File: src/rtl/alu_pipeline_pkg.sv
// Shared operation encoding, stage limits and the entry-stage ALU function
// used by alu_pipeline.
package alu_pipeline_pkg;

   localparam int unsigned MIN_STAGES = 2;
   localparam int unsigned MAX_STAGES = 16;
   localparam int unsigned MAX_DWIDTH = 64;

   typedef enum logic [1:0] {
      ADD = 2'b00,
      SUB = 2'b01,
      AND = 2'b10,
      OR  = 2'b11
   } alu_op_e;

   typedef struct packed {
      logic [MAX_DWIDTH-1:0] res;
      logic                  zero;
      logic                  neg;
   } alu_res_t;

   // Operands arrive zero-extended to MAX_DWIDTH; dwidth selects the live slice
   // so the wrap, zero and sign flags all follow the instance width.
   function automatic alu_res_t alu_compute(input logic [MAX_DWIDTH-1:0] op1,
                                            input logic [MAX_DWIDTH-1:0] op2,
                                            input alu_op_e               sel,
                                            input int unsigned           dwidth);
      alu_res_t              out;
      logic [MAX_DWIDTH-1:0] one;
      logic [MAX_DWIDTH-1:0] mask;
      one      = MAX_DWIDTH'(1);
      mask     = (one << dwidth) - one;
      out.res  = '0;
      case (sel)
         ADD:     out.res = op1 + op2;
         SUB:     out.res = op1 - op2;
         AND:     out.res = op1 & op2;
         default: out.res = op1 | op2;
      endcase
      out.res  = out.res & mask;
      out.zero = (out.res == '0);
      out.neg  = |(out.res & (one << (dwidth - 1)));
      return out;
   endfunction

endpackage

File: src/rtl/alu_pipeline_slot.sv
// One pipeline register: valid bit plus payload, advancing whenever it is
// empty or its downstream neighbour advances.
module pipe_slot #(
   parameter int unsigned PWIDTH = 34
) (
   input  logic              clk,
   input  logic              rst,
   input  logic              flush_i,
   input  logic              up_valid_i,
   input  logic [PWIDTH-1:0] up_data_i,
   input  logic              down_adv_i,
   output logic              adv_o,
   output logic              valid_o,
   output logic [PWIDTH-1:0] data_o
);

   logic              r_valid;
   logic [PWIDTH-1:0] r_data;

   assign adv_o = !r_valid || down_adv_i;

   // Payload of an empty slot is left alone; only the valid bit tracks bubbles.
   always_ff @(posedge clk) begin
      if (rst) begin
         r_valid <= 1'b0;
         r_data  <= '0;
      end else if (flush_i) begin
         r_valid <= 1'b0;
      end else if (adv_o) begin
         r_valid <= up_valid_i;
         if (up_valid_i) begin
            r_data <= up_data_i;
         end
      end
   end

   assign valid_o = r_valid;
   assign data_o  = r_data;

endmodule

File: src/rtl/alu_pipeline.sv
// N-stage ALU pipeline with valid/ready on both ends, bubble collapsing,
// synchronous flush and an occupancy counter.
module alu_pipeline
   import alu_pipeline_pkg::*;
#(
   parameter int unsigned DWIDTH = 32,
   parameter int unsigned STAGES = 3
) (
   input  logic                        clk,
   input  logic                        rst,
   input  logic                        valid_i,
   output logic                        ready_o,
   input  logic [DWIDTH-1:0]           op1_i,
   input  logic [DWIDTH-1:0]           op2_i,
   input  logic [1:0]                  sel_i,
   input  logic                        flush_i,
   output logic                        valid_o,
   input  logic                        ready_i,
   output logic [DWIDTH-1:0]           res_o,
   output logic                        zero_o,
   output logic                        neg_o,
   output logic [$clog2(STAGES+1)-1:0] count_o
);

   localparam int unsigned CW = $clog2(STAGES + 1);
   localparam int unsigned PW = DWIDTH + 2;

   if (STAGES < MIN_STAGES || STAGES > MAX_STAGES) begin : g_bad_stages
      $error("alu_pipeline: STAGES must lie within MIN_STAGES..MAX_STAGES");
   end
   if (DWIDTH < 2 || DWIDTH > MAX_DWIDTH) begin : g_bad_dwidth
      $error("alu_pipeline: DWIDTH must lie within 2..MAX_DWIDTH");
   end

   logic [MAX_DWIDTH-1:0] w_op1_ext;
   logic [MAX_DWIDTH-1:0] w_op2_ext;
   alu_res_t              w_alu;
   logic [PW-1:0]         w_entry;
   logic                  w_xfer_in;
   logic                  w_xfer_out;
   logic [CW-1:0]         r_count;
   logic [CW-1:0]         w_count_d;

   always_comb begin
      w_op1_ext               = '0;
      w_op2_ext               = '0;
      w_op1_ext[DWIDTH-1:0]   = op1_i;
      w_op2_ext[DWIDTH-1:0]   = op2_i;
      w_alu                   = alu_compute(w_op1_ext, w_op2_ext, alu_op_e'(sel_i), DWIDTH);
      w_entry                 = {w_alu.res[DWIDTH-1:0], w_alu.zero, w_alu.neg};
   end

   // Advance enables are kept per generate scope so the ready chain from the
   // tail back to the head is a plain combinational path, not a self-loop.
   for (genvar k = 0; k < STAGES; k++) begin : g_stage
      logic          w_in_valid;
      logic [PW-1:0] w_in_data;
      logic          w_nxt_adv;
      logic          w_adv;
      logic          w_valid;
      logic [PW-1:0] w_data;

      if (k == 0) begin : g_head
         assign w_in_valid = w_xfer_in;
         assign w_in_data  = w_entry;
      end else begin : g_body
         assign w_in_valid = g_stage[k-1].w_valid;
         assign w_in_data  = g_stage[k-1].w_data;
      end

      if (k == STAGES - 1) begin : g_tail
         assign w_nxt_adv = ready_i;
      end else begin : g_mid
         assign w_nxt_adv = g_stage[k+1].w_adv;
      end

      pipe_slot #(
         .PWIDTH(PW)
      ) u_slot (
         .clk        (clk),
         .rst        (rst),
         .flush_i    (flush_i),
         .up_valid_i (w_in_valid),
         .up_data_i  (w_in_data),
         .down_adv_i (w_nxt_adv),
         .adv_o      (w_adv),
         .valid_o    (w_valid),
         .data_o     (w_data)
      );
   end

   assign ready_o    = !flush_i && g_stage[0].w_adv;
   assign w_xfer_in  = valid_i && ready_o;
   assign w_xfer_out = valid_o && ready_i;

   assign valid_o                 = g_stage[STAGES-1].w_valid;
   assign {res_o, zero_o, neg_o}  = g_stage[STAGES-1].w_data;

   always_comb begin
      w_count_d = r_count;
      if (flush_i) begin
         w_count_d = '0;
      end else begin
         case ({w_xfer_in, w_xfer_out})
            2'b10:   w_count_d = r_count + 1'b1;
            2'b01:   w_count_d = r_count - 1'b1;
            default: w_count_d = r_count;
         endcase
      end
   end

   always_ff @(posedge clk) begin
      if (rst) begin
         r_count <= '0;
      end else begin
         r_count <= w_count_d;
      end
   end

   assign count_o = r_count;

endmodule

File: config.mk
export PLATFORM = ihp-sg13g2
export DESIGN_NAME = alu_pipeline
export DESIGN_NICKNAME = d
export VERILOG_FILES = /design/src/rtl/alu_pipeline_pkg.sv /design/src/rtl/alu_pipeline_slot.sv /design/src/rtl/alu_pipeline.sv
export SDC_FILE = /design/constraint.sdc
export NUM_CORES = 1
export LEC_CHECK = 0
export ABC_AREA = 1
export ABC_CLOCK_PERIOD_IN_PS = 4900
export BUFFER_PORTS_ARGS = -buffer_cell sg13g2_buf_2
export CAP_MARGIN = 5
export CORE_UTILIZATION = 55
export DETAILED_ROUTE_END_ITERATION = 8
export HOLD_SLACK_MARGIN = 0.15
export PLACE_DENSITY_LB_ADDON = 0.25
export SYNTH_ARGS = -nofsm -noshare
export SYNTH_HDL_FRONTEND = slang
export SYNTH_SLANG_ARGS = --single-unit
File: constraint.sdc
create_clock -name clk -period 4.9 [get_ports clk]
set_clock_uncertainty 0.15 [all_clocks]
set_input_delay 0.735 -clock clk [delete_from_list [all_inputs] [get_ports clk]]
set_output_delay 0.735 -clock clk [all_outputs]
set_load 0.01 [all_outputs]
==> summary.md, run 1 <==
| Metric | Value |
|---|---|
| Avg Inst Size Synth | `12.36 um2` |
| CP arrival | `4040 ps` |
| Clock Root Buffer | `buf_8` |
| Final design utilization | `70.25%` |
| P_sw | `0.4301 mW` |
| Layout cell share with drive strength beyond 1 | `13.51%` |
| Power consumption | `2.223 mW` |
| Max VDD drop | `2.385 mV` |
| Seq pwr share | `53.6%` |
| CP max FO | `5` |
| WL final | `23950 um` |
| Per-cell routed wire length | `17.67 um` |
| Cells after DPL | `1288` |
| Min-delay worst type | `reg2reg` |
| CTS tree | `done` |
| Crit share post-route | `82.01%` |
| Number of DRC markers in iteration 0 | `240` |
| Setup TNS | `0 ps` |
| Vias | `6953` |
| RSZ-0062 raised after global routing | `false` |
| DRT antenna net count | `0` |
| Post-CTS setup buffer count | `0` |
| Slew @ Worst Pin | `285.8 ps` |
| Max incr delay on CP | `190 ps` |
| FF+latch count, synth | `104` |
| CP endpoint kind | `flop` |
| Post-synthesis cell area | `13110 um2` |
| IO Count | `109` |
| DR vias/cell | `5.131` |
| Layout area overhead | `24.79%` |
| Max Fclk | `248.9 MHz` |
| Die Wd | `189.4 um` |
| CTS max path bufs | `2` |
| Failing checks | `fanout limit` |
| Number of iterations in the first detailed-routing pass | `4` |
| CTS Buf Count | `17` |
| Final setup fails | `0` |
| MaxCap Viol Count | `0` |
| Final net count | `1420` |
| Register area share after synthesis | `38.85%` |
| Max-slew violation count | `0` |
| Most frequent CP cell | `nand2_2` |
| Clock sinks | `104` |
| Status | `complete, but fails checks` |
| Vias in the first global route | `7439` |
| Syn Inst Count | `1061` |
| Clock power frac | `32.7%` |
| Rows | `40` |
| Worst setup SP type | `input pin` |
| DP HPWL | `19200 um` |
| Clk Latency, worst-skew pair | `290 ps` |
| Internal Power | `1.793 mW` |
| Slowest-stage cell, CP | `nand3b_1` |
| Final Hold Fails | `0` |
| Non-filler instance count after layout | `1355` |
| Grt ovf | `0` |
| First-pass GRT wire length | `40150 um` |
| # DRC | `0` |
| Global Route Usage Sum | `9.096%` |
| Required time of the critical path | `4920 ps` |
| Leakage power | `523.3 nW` |
| Max_slew headroom | `88.60%` |
| Core area | `23300 um2` |
| Port Buf Inserts | `108` |
| Pwr/cell area | `135.8 nW/um2` |
| Max-fanout violation count | `1` |
| Initial Util | `56.29%` |
| Largest net degree at the start of global routing | `17` |
| Gate power share | `13.7%` |
| Die area | `35880 um2` |
| # Taps | `0` |
| Unique masters post-synth | `34` |
| Hold Slack | `144.6 ps` |
| Fin crit period | `4018 ps` |
| Synth warn | `1` |
| CTS clock-pin slew for the worst setup and hold paths | `30 ps` |
| Antenna diode count | `0` |
| Die Span Y | `189.4 um` |
| Routability cong. | `0.5243` |
| Initial antenna violation count | `0` |
| CTS H-tree depth | `4` |
| Path type of the worst setup path | `in2reg` |
| Net Sw Frac | `19.34%` |
[repair_timing]
action | CTS | global route
hold buffers | 42 | 0
resized for setup | 0 | 0
endpoints found under the hold margin | 42 | 0
[path summary, 6_finish.rpt]
path	startpoint	endpoint	slack, ps	cells after the start
worst min-delay path	g_stage[2].u_slot.data_o[3]	g_stage[2].u_slot.data_o[3]	140	2
worst max register to register	g_stage[2].u_slot.valid_o	g_stage[0].u_slot.data_o[1]	1920	31
worst max-delay path	op2_i[0]	g_stage[0].u_slot.data_o[1]	880	37
worst min register to register	g_stage[2].u_slot.data_o[3]	g_stage[2].u_slot.data_o[3]	140	2
[registers in the layout, summed over array words and instances, names as in the netlist]
signal,flops
g_stage.u_slot.data_o,99
g_stage.u_slot.valid_o,3
count_o,2
[synth_stat cells]
cell	number	area share, %
mux2_1	1	0.14
o21ai_1	135	9.3
nand2b_2	3	0.33
nand3_1	51	3.5
a21oi_1	154	11
nand3b_1	11	1.1
nand2_1	143	7.9
a22oi_1	10	0.83
nor3_1	2	0.14
xor2_1	4	0.44
nor3_2	1	0.12
dfrbpq_1	104	39
inv_1	188	7.8
inv_2	6	0.33
or2_1	1	0.069
buf_8	3	0.54
nand4_1	2	0.17
nand2b_1	22	1.5
nand2_2	25	2.1
a21oi_2	3	0.33
inv_8	1	0.14
nor4_1	2	0.17
nor4_2	1	0.17
buf_1	42	2.3
nor2_1	68	3.8
inv_4	3	0.25
tiehi	1	0.055
buf_4	3	0.33
nor2_2	14	1.2
nor2b_1	13	0.90
and2_1	6	0.42
nor2b_2	1	0.097
xnor2_1	33	3.7
a21o_1	4	0.39
[cell type report]
cell class / instances / area, um2
inverters: 198 / 1118
tie cells: 104 / 754.8
clock buffers: 17 / 749.3
repair buffers: 214 / 2130
multi-input cells: 710 / 6476
clock inverters: 8 / 43.55
fillers: 1213 / 6931
flip-flops and latches: 104 / 5095
[layer usage]
| metal | part of all wire (%) | GRT usage (%) | wire length [um] | vias up |
|---|---|---|---|---|
| Metal3 | 46 | 15.48 | 11100 | 75 |
| Metal2 | 51 | 21.50 | 12320 | 2939 |
| Metal5 | 0 | 0 | 0 | - |
| Metal1 | - | - | - | 3939 |
| Metal4 | 2.2 | 0 | 525 | 0 |
[cell usage in the layout (no fill, tap or decap), types with 4 or more instances in the layout]
master	synthesis	layout
buf_16	0	16
and2_1	6	6
nand3b_1	11	11
nand2_1	143	143
a21oi_1	154	154
nand3_1	51	51
nand2_2	25	25
o21ai_1	135	135
buf_2	0	108
a21o_1	4	4
a22oi_1	10	10
nand2b_1	22	22
inv_2	6	6
buf_1	42	64
dlygate4sd3_1	0	42
tiehi	1	104
xor2_1	4	4
nor2_2	14	14
inv_1	188	196
xnor2_1	33	33
dfrbpq_1	104	104
nor2_1	68	68
nor2b_1	13	13
[power by group through the flow]
| stage | logic [mW] | registers (mW) | clock network, mW |
|---|---|---|---|
| floorplan | 0.224 | 1.20 | 0 |
| global placement | 0.291 | 1.20 | 0 |
| detailed placement | 0.296 | 1.20 | 0 |
| CTS | 0.303 | 1.19 | 0.744 |
| global route | 0.347 | 1.19 | 0.771 |
| finish | 0.304 | 1.19 | 0.728 |
[worst max-delay path, delay by kind of cell]
kind                      cells  cell delay (ps)
and+or+nand+nor              31             2930
buffers and inverters         4              200
xor gates and xnor gates      1              110
AOI/OAI and AO/OA             1               70
[per-stage QoR]
| step | area (um2) | setup WS, ps |
|---|---|---|
| 3_5_place_dp | 14890 | 582.4 |
| 4_1_cts | 16370 | 891.1 |
| 5_1_grt | 16370 | 518.5 |
| 6_report | 16370 | 881.5 |
| 2_1_floorplan | 13860 | 1169 |
| 3_3_place_gp | 14890 | 697.3 |
[cells by family (layout without fill, tap and decap cells)]
kind of cell	count (synthesis)	in the layout	synth area share, %
xor gates and xnor gates	37	37	4.095
muxes	1	1	0.1384
other	1	104	0.05534
and+or+nand+nor	366	366	23.60
buffers and inverters	246	437	11.72
DFF	104	104	38.85
AOI/OAI and AO/OA	306	306	21.54
Note: power is estimated with default switching activity, not from simulation.
==> run 2, diff against run 1 <==
- ABC_CLOCK_PERIOD_IN_PS: 4900 -> 3220
- CORE_UTILIZATION: 55 -> 53
- clock period: 4.9 -> 3.22 ns (I/O delays scaled with it)
==> summary.md, run 2 (synthesized netlist as in run 1, its figures left out) <==
| Metric | Value |
|---|---|
| Status | `complete, but fails checks` |
| Failing checks | `fanout limit, setup timing` |
| Die Wd | `192.3 um` |
| # DRC | `0` |
| Seq pwr share | `51.2%` |
| Cells after DPL | `1467` |
| Leakage power | `494.4 nW` |
| Final instance area | `18210 um2` |
| Max incr delay on CP | `170 ps` |
| FF+latch area | `5095 um2` |
| Cell count of the worst reg-to-reg path | `31` |
| Number of DRC markers in iteration 0 | `378` |
| Max reg flops | `99` |
| Commonest cells after routing, fill and taps aside | `265 x buf_1, 189 x inv_1, 143 x a21oi_1` |
| Crit share post-route | `109.2%` |
| Footprint of the multi-input gates | `6672 um2` |
| Internal Power | `2.819 mW` |
| MaxCap Viol Count | `0` |
| DR vias/cell | `5.014` |
| # Taps | `0` |
| Min-delay worst type | `reg2reg` |
| Die area | `36980 um2` |
| CP endpoint kind | `flop` |
| Max-fanout violation count | `1` |
| Max-slew violation count | `0` |
| Buf/Inv on CP | `3` |
| Gate power share | `17.2%` |
| Most common cell after layout, fill and taps aside | `buf_1` |
| Pwr/cell area | `194.5 nW/um2` |
| Setup TNS | `-1408 ps` |
| Clock sinks | `104` |
| Clock Root Buffer | `buf_8` |
| Global Route Usage Sum | `9.773%` |
| Port Buf Inserts | `108` |
| Max Fclk | `284.3 MHz` |
| Number of cells on the critical path | `35` |
| Die Span Y | `192.3 um` |
| First-pass GRT wire length | `43910 um` |
| WL final | `27210 um` |
| DP Area | `16210 um2` |
| Cell family with most CP delay | `simple AND/OR/NAND/NOR gates` |
| Initial Util | `53.91%` |
| CTS H-tree depth | `4` |
| Core area | `24330 um2` |
| Fin crit period | `3517 ps` |
| Vias in the first global route | `8032` |
| Path type of the worst setup path | `in2reg` |
| Vias | `7862` |
| Slowest-stage cell, CP | `nand4_1` |
| Worst setup margin | `-297.2 ps` |
| DP HPWL | `20990 um` |
| CTS clock-pin slew for the worst setup and hold paths | `30 ps` |
| Initial antenna violation count | `0` |
| CP arrival | `3540 ps` |
| FILL cells | `1181` |
| Most frequent CP cell | `nand2_2` |
| CTS Buf Count | `17` |
| Max_slew headroom | `89.19%` |
| P_sw | `0.7227 mW` |
| Non-filler instance count after layout | `1568` |
| Required time of the critical path | `3250 ps` |
| Clock power frac | `31.6%` |
| CP max FO | `4` |
| Final Hold Fails | `0` |
| Largest net degree at the start of global routing | `17` |
| Layout area overhead | `38.88%` |
| CTS tree | `done` |
| RSZ-0062 raised after global routing | `true` |
| IO Count | `109` |
| Antenna diode count | `0` |
| Hold depth | `2` |
| Grt ovf | `0` |
| Net Sw Frac | `20.40%` |
| Per-cell routed wire length | `17.35 um` |
| Final net count | `1633` |
| Max VDD drop | `4.050 mV` |
| Final setup fails | `7` |
| Rows | `41` |
| CTS max path bufs | `2` |
| DRT antenna net count | `0` |
| Slew @ Worst Pin | `271.0 ps` |
| Clk Latency, worst-skew pair | `300 ps` |
| Worst setup SP type | `input pin` |
| Number of iterations in the first detailed-routing pass | `5` |
| Routability cong. | `0.5268` |
| Layout cell share with drive strength beyond 1 | `16.07%` |
==> run 2: cell types whose count changed in the layout (fill, tap and decap cells not counted), sizes merged <==
cell,before,now
dlygate4sd3,42,40
buf,189,404
==> run 2: power by group through the flow <==
stage | Sequential, mW | Clock (mW) | Combinational, mW
floorplan | 1.82 | 0 | 0.342
global placement | 1.83 | 0 | 0.525
detailed placement | 1.83 | 0 | 0.539
CTS | 1.81 | 1.13 | 0.567
global route | 1.82 | 1.18 | 0.685
finish | 1.81 | 1.12 | 0.611
==> run 2: worst register-to-register path: cells and delay by family (launching register included) <==
| family | cells | stage delay (ps) |
|---|---|---|
| AOI/OAI and AO/OA | 1 | 70 |
| buffers and inverters | 2 | 130 |
| DFF | 1 | 200 |
| and+or+nand+nor | 28 | 2200 |
==> run 2: what timing repair did <==
action	in CTS	in global routing
setup buffers	23	20
setup endpoints to repair	6	12
pin swaps	9	19
endpoints found under the hold margin	40	0
resized for setup	11	58
hold buffers	40	0
==> run 2: area by class of cell <==
cell class | count | share of cell area, %
multi-input cells | 710 | 36.63
flip-flops and latches | 104 | 27.97
repair buffers | 427 | 20.61
inverters | 198 | 6.286
tie cells | 104 | 4.144
clock buffers | 17 | 4.114
clock inverters | 8 | 0.2391
==> run 2: path summary, 6_finish.rpt <==
kind,start,end,slack (ps)
setup / recovery,op2_i[3],g_stage[0].u_slot.data_o[1],-300
hold / removal,g_stage[2].u_slot.data_o[10],g_stage[2].u_slot.data_o[10],140
setup reg to reg,g_stage[2].u_slot.valid_o,g_stage[0].u_slot.data_o[1],350
hold reg to reg,g_stage[2].u_slot.data_o[10],g_stage[2].u_slot.data_o[10],140
==> run 2: metrics by stage <==
step | utilization [%] | total power, mW | worst slack [ps] | hold WS, ps
detailed placement | 66.64 | 2.367 | -581.3 | 129.1
CTS | 73.60 | 3.513 | -233.2 | 150.7
floorplan | - | 2.166 | -247.0 | 117.5
finish | 74.87 | 3.542 | -297.2 | 143.2
global route | 74.87 | 3.681 | -603.2 | 164.5
global placement | 66.64 | 2.353 | -552.6 | 124.5
==> run 2: metal layers <==
metal,GRT usage [%],wire (um),vias to the layer above,part of all wire [%]
Metal4,0.04822,727,0,2.7
Metal5,0,0,-,0
Metal3,15.81,11860,136,44
Metal1,-,-,4372,-
Metal2,24.05,14620,3354,54
==> run 3, diff against run 2 <==
- ABC_CLOCK_PERIOD_IN_PS: 3220 -> 3800
- BUFFER_PORTS_ARGS: -buffer_cell sg13g2_buf_2 -> default
- CORE_UTILIZATION: 53 -> 55
- DONT_BUFFER_PORTS: default -> 1
- clock period: 3.22 -> 3.8 ns (I/O delays scaled with it)
==> summary.md, run 3 (synthesized netlist as in run 1, its figures left out) <==
| Metric | Value |
|---|---|
| CP max FO | `4` |
| Max incr delay on CP | `220 ps` |
| Crit share post-route | `94.91%` |
| Power consumption | `2.863 mW` |
| Most frequent CP cell | `nor2_2` |
| Die Span Y | `189.4 um` |
| Routability cong. | `0.5293` |
| Max-slew violation count | `0` |
| Layout cell share with drive strength beyond 1 | `6.265%` |
| Min-delay worst type | `reg2reg` |
| Gate power share | `13.3%` |
| Per-cell routed wire length | `18.50 um` |
| Max_slew headroom | `87.96%` |
| IO Count | `109` |
| Final setup fails | `0` |
| WL final | `23320 um` |
| Vias | `6778` |
| Clk Latency, worst-skew pair | `300 ps` |
| Max-fanout violation count | `1` |
| DRT antenna net count | `0` |
| CTS Hold Bufs | `21` |
| Cells after DPL | `1210` |
| Number of iterations in the first detailed-routing pass | `5` |
| Layout area overhead | `16.78%` |
| Non-filler instance count after layout | `1261` |
| Net Sw Frac | `19.38%` |
| FILL cells | `1262` |
| Setup TNS | `0 ps` |
| CTS Buf Count | `17` |
| Port Buf Inserts | `0` |
| Initial antenna violation count | `0` |
| Largest net degree at the start of global routing | `17` |
| Pwr/cell area | `186.9 nW/um2` |
| Die area | `35880 um2` |
| Clock power frac | `33.0%` |
| Core area | `23300 um2` |
| DP HPWL | `18990 um` |
| CP endpoint kind | `flop` |
| CTS H-tree depth | `4` |
| Max reg flops | `99` |
| MaxCap Viol Count | `0` |
| Status | `complete, but fails checks` |
| Number of DRC markers in iteration 0 | `326` |
| Antenna diode count | `0` |
| Max VDD drop | `2.144 mV` |
| # DRC | `0` |
| CTS tree | `done` |
| Die Wd | `189.4 um` |
| Slowest-stage cell, CP | `nand3b_1` |
| P_sw | `0.5549 mW` |
| Fin crit period | `3606 ps` |
| CTS clock-pin slew for the worst setup and hold paths | `30 ps` |
| Failing checks | `fanout limit` |
| Internal Power | `2.307 mW` |
| Clock Root Buffer | `buf_8` |
| Clock sinks | `104` |
| Seq pwr share | `53.7%` |
| Slew @ Worst Pin | `301.8 ps` |
| Grt ovf | `0` |
| Most common cell after layout, fill and taps aside | `inv_1` |
| Global Route Usage Sum | `8.911%` |
| Required time of the critical path | `3830 ps` |
| Path type of the worst setup path | `in2reg` |
| Final net count | `1326` |
| Leakage power | `569.4 nW` |
| # Taps | `0` |
| Rows | `40` |
| Vias in the first global route | `6995` |
| Initial Util | `56.29%` |
| Final Hold Fails | `0` |
| DR vias/cell | `5.375` |
| Max Fclk | `277.3 MHz` |
| First-pass GRT wire length | `38760 um` |
| Worst setup SP type | `input pin` |
| CTS max path bufs | `2` |
| CP arrival | `3630 ps` |
| RSZ-0062 raised after global routing | `true` |
| Commonest cells after routing, fill and taps aside | `196 x inv_1, 152 x a21oi_1, 142 x nand2_1` |
## run 3: cell types whose count changed in the layout (fill, tap and decap cells not counted), sizes merged
| cell | delta |
|---|---|
| buf | -288 |
| dlygate4sd3 | -19 |
## run 3: area by class of cell
| cell class | instances | area, um2 | area share, % |
|---|---|---|---|
| multi-input cells | 710 | 6494 | 42.40 |
| clock inverters | 8 | 43.55 | 0.2843 |
| tie cells | 104 | 754.8 | 4.928 |
| inverters | 198 | 1118 | 7.298 |
| flip-flops and latches | 104 | 5095 | 33.27 |
| clock buffers | 17 | 749.3 | 4.893 |
| repair buffers | 120 | 1061 | 6.930 |
## run 3: worst max-delay path: cells and delay by family
family | cells | cell delay [ps]
buffers and inverters | 1 | 30
XOR/XNOR | 1 | 110
AO/OA/AOI/OAI | 2 | 160
AND/OR/NAND/NOR | 29 | 2750
## run 3: worst paths after layout
path	start	end	slack, ps	depth (start not counted)
setup / recovery	op2_i[3]	g_stage[0].u_slot.data_o[1]	190	33
hold / removal	g_stage[1].u_slot.data_o[22]	g_stage[1].u_slot.data_o[22]	140	2
setup reg to reg	g_stage[2].u_slot.valid_o	g_stage[0].u_slot.data_o[1]	750	31
hold reg to reg	g_stage[1].u_slot.data_o[22]	g_stage[1].u_slot.data_o[22]	140	2
## run 3: power by group through the flow
stage,registers [mW],clock network [mW],logic [mW]
2_1_floorplan,1.55,0,0.289
3_3_place_gp,1.55,0,0.360
3_5_place_dp,1.55,0,0.367
4_1_cts,1.54,0.959,0.375
5_1_grt,1.54,1.01,0.438
6_report,1.54,0.944,0.382
## run 3: routing by layer
layer,track usage (%),routed length (um)
Metal2,21.25,11880
Metal3,15.02,10960
Metal4,0,489
Metal5,0,0
## run 3: through the flow
step | cell area [um2] | utilization, % | hold slack, ps | setup slack (ps)
3_3_place_gp | 14130 | 60.63 | 127.7 | 29.48
3_5_place_dp | 14130 | 60.63 | 130.7 | -98.09
6_report | 15320 | 65.74 | 142.6 | 193.6
5_1_grt | 15320 | 65.74 | 142.8 | -128.5
2_1_floorplan | 13860 | - | 117.5 | 234.3
4_1_cts | 15260 | 65.51 | 151.0 | 195.3
## run 3: repair_timing
item	4_1_cts	5_1_grt
gates resized for setup	0	4
endpoints found under the setup margin	0	3
endpoints found under the hold margin	21	1
setup buffers	0	5
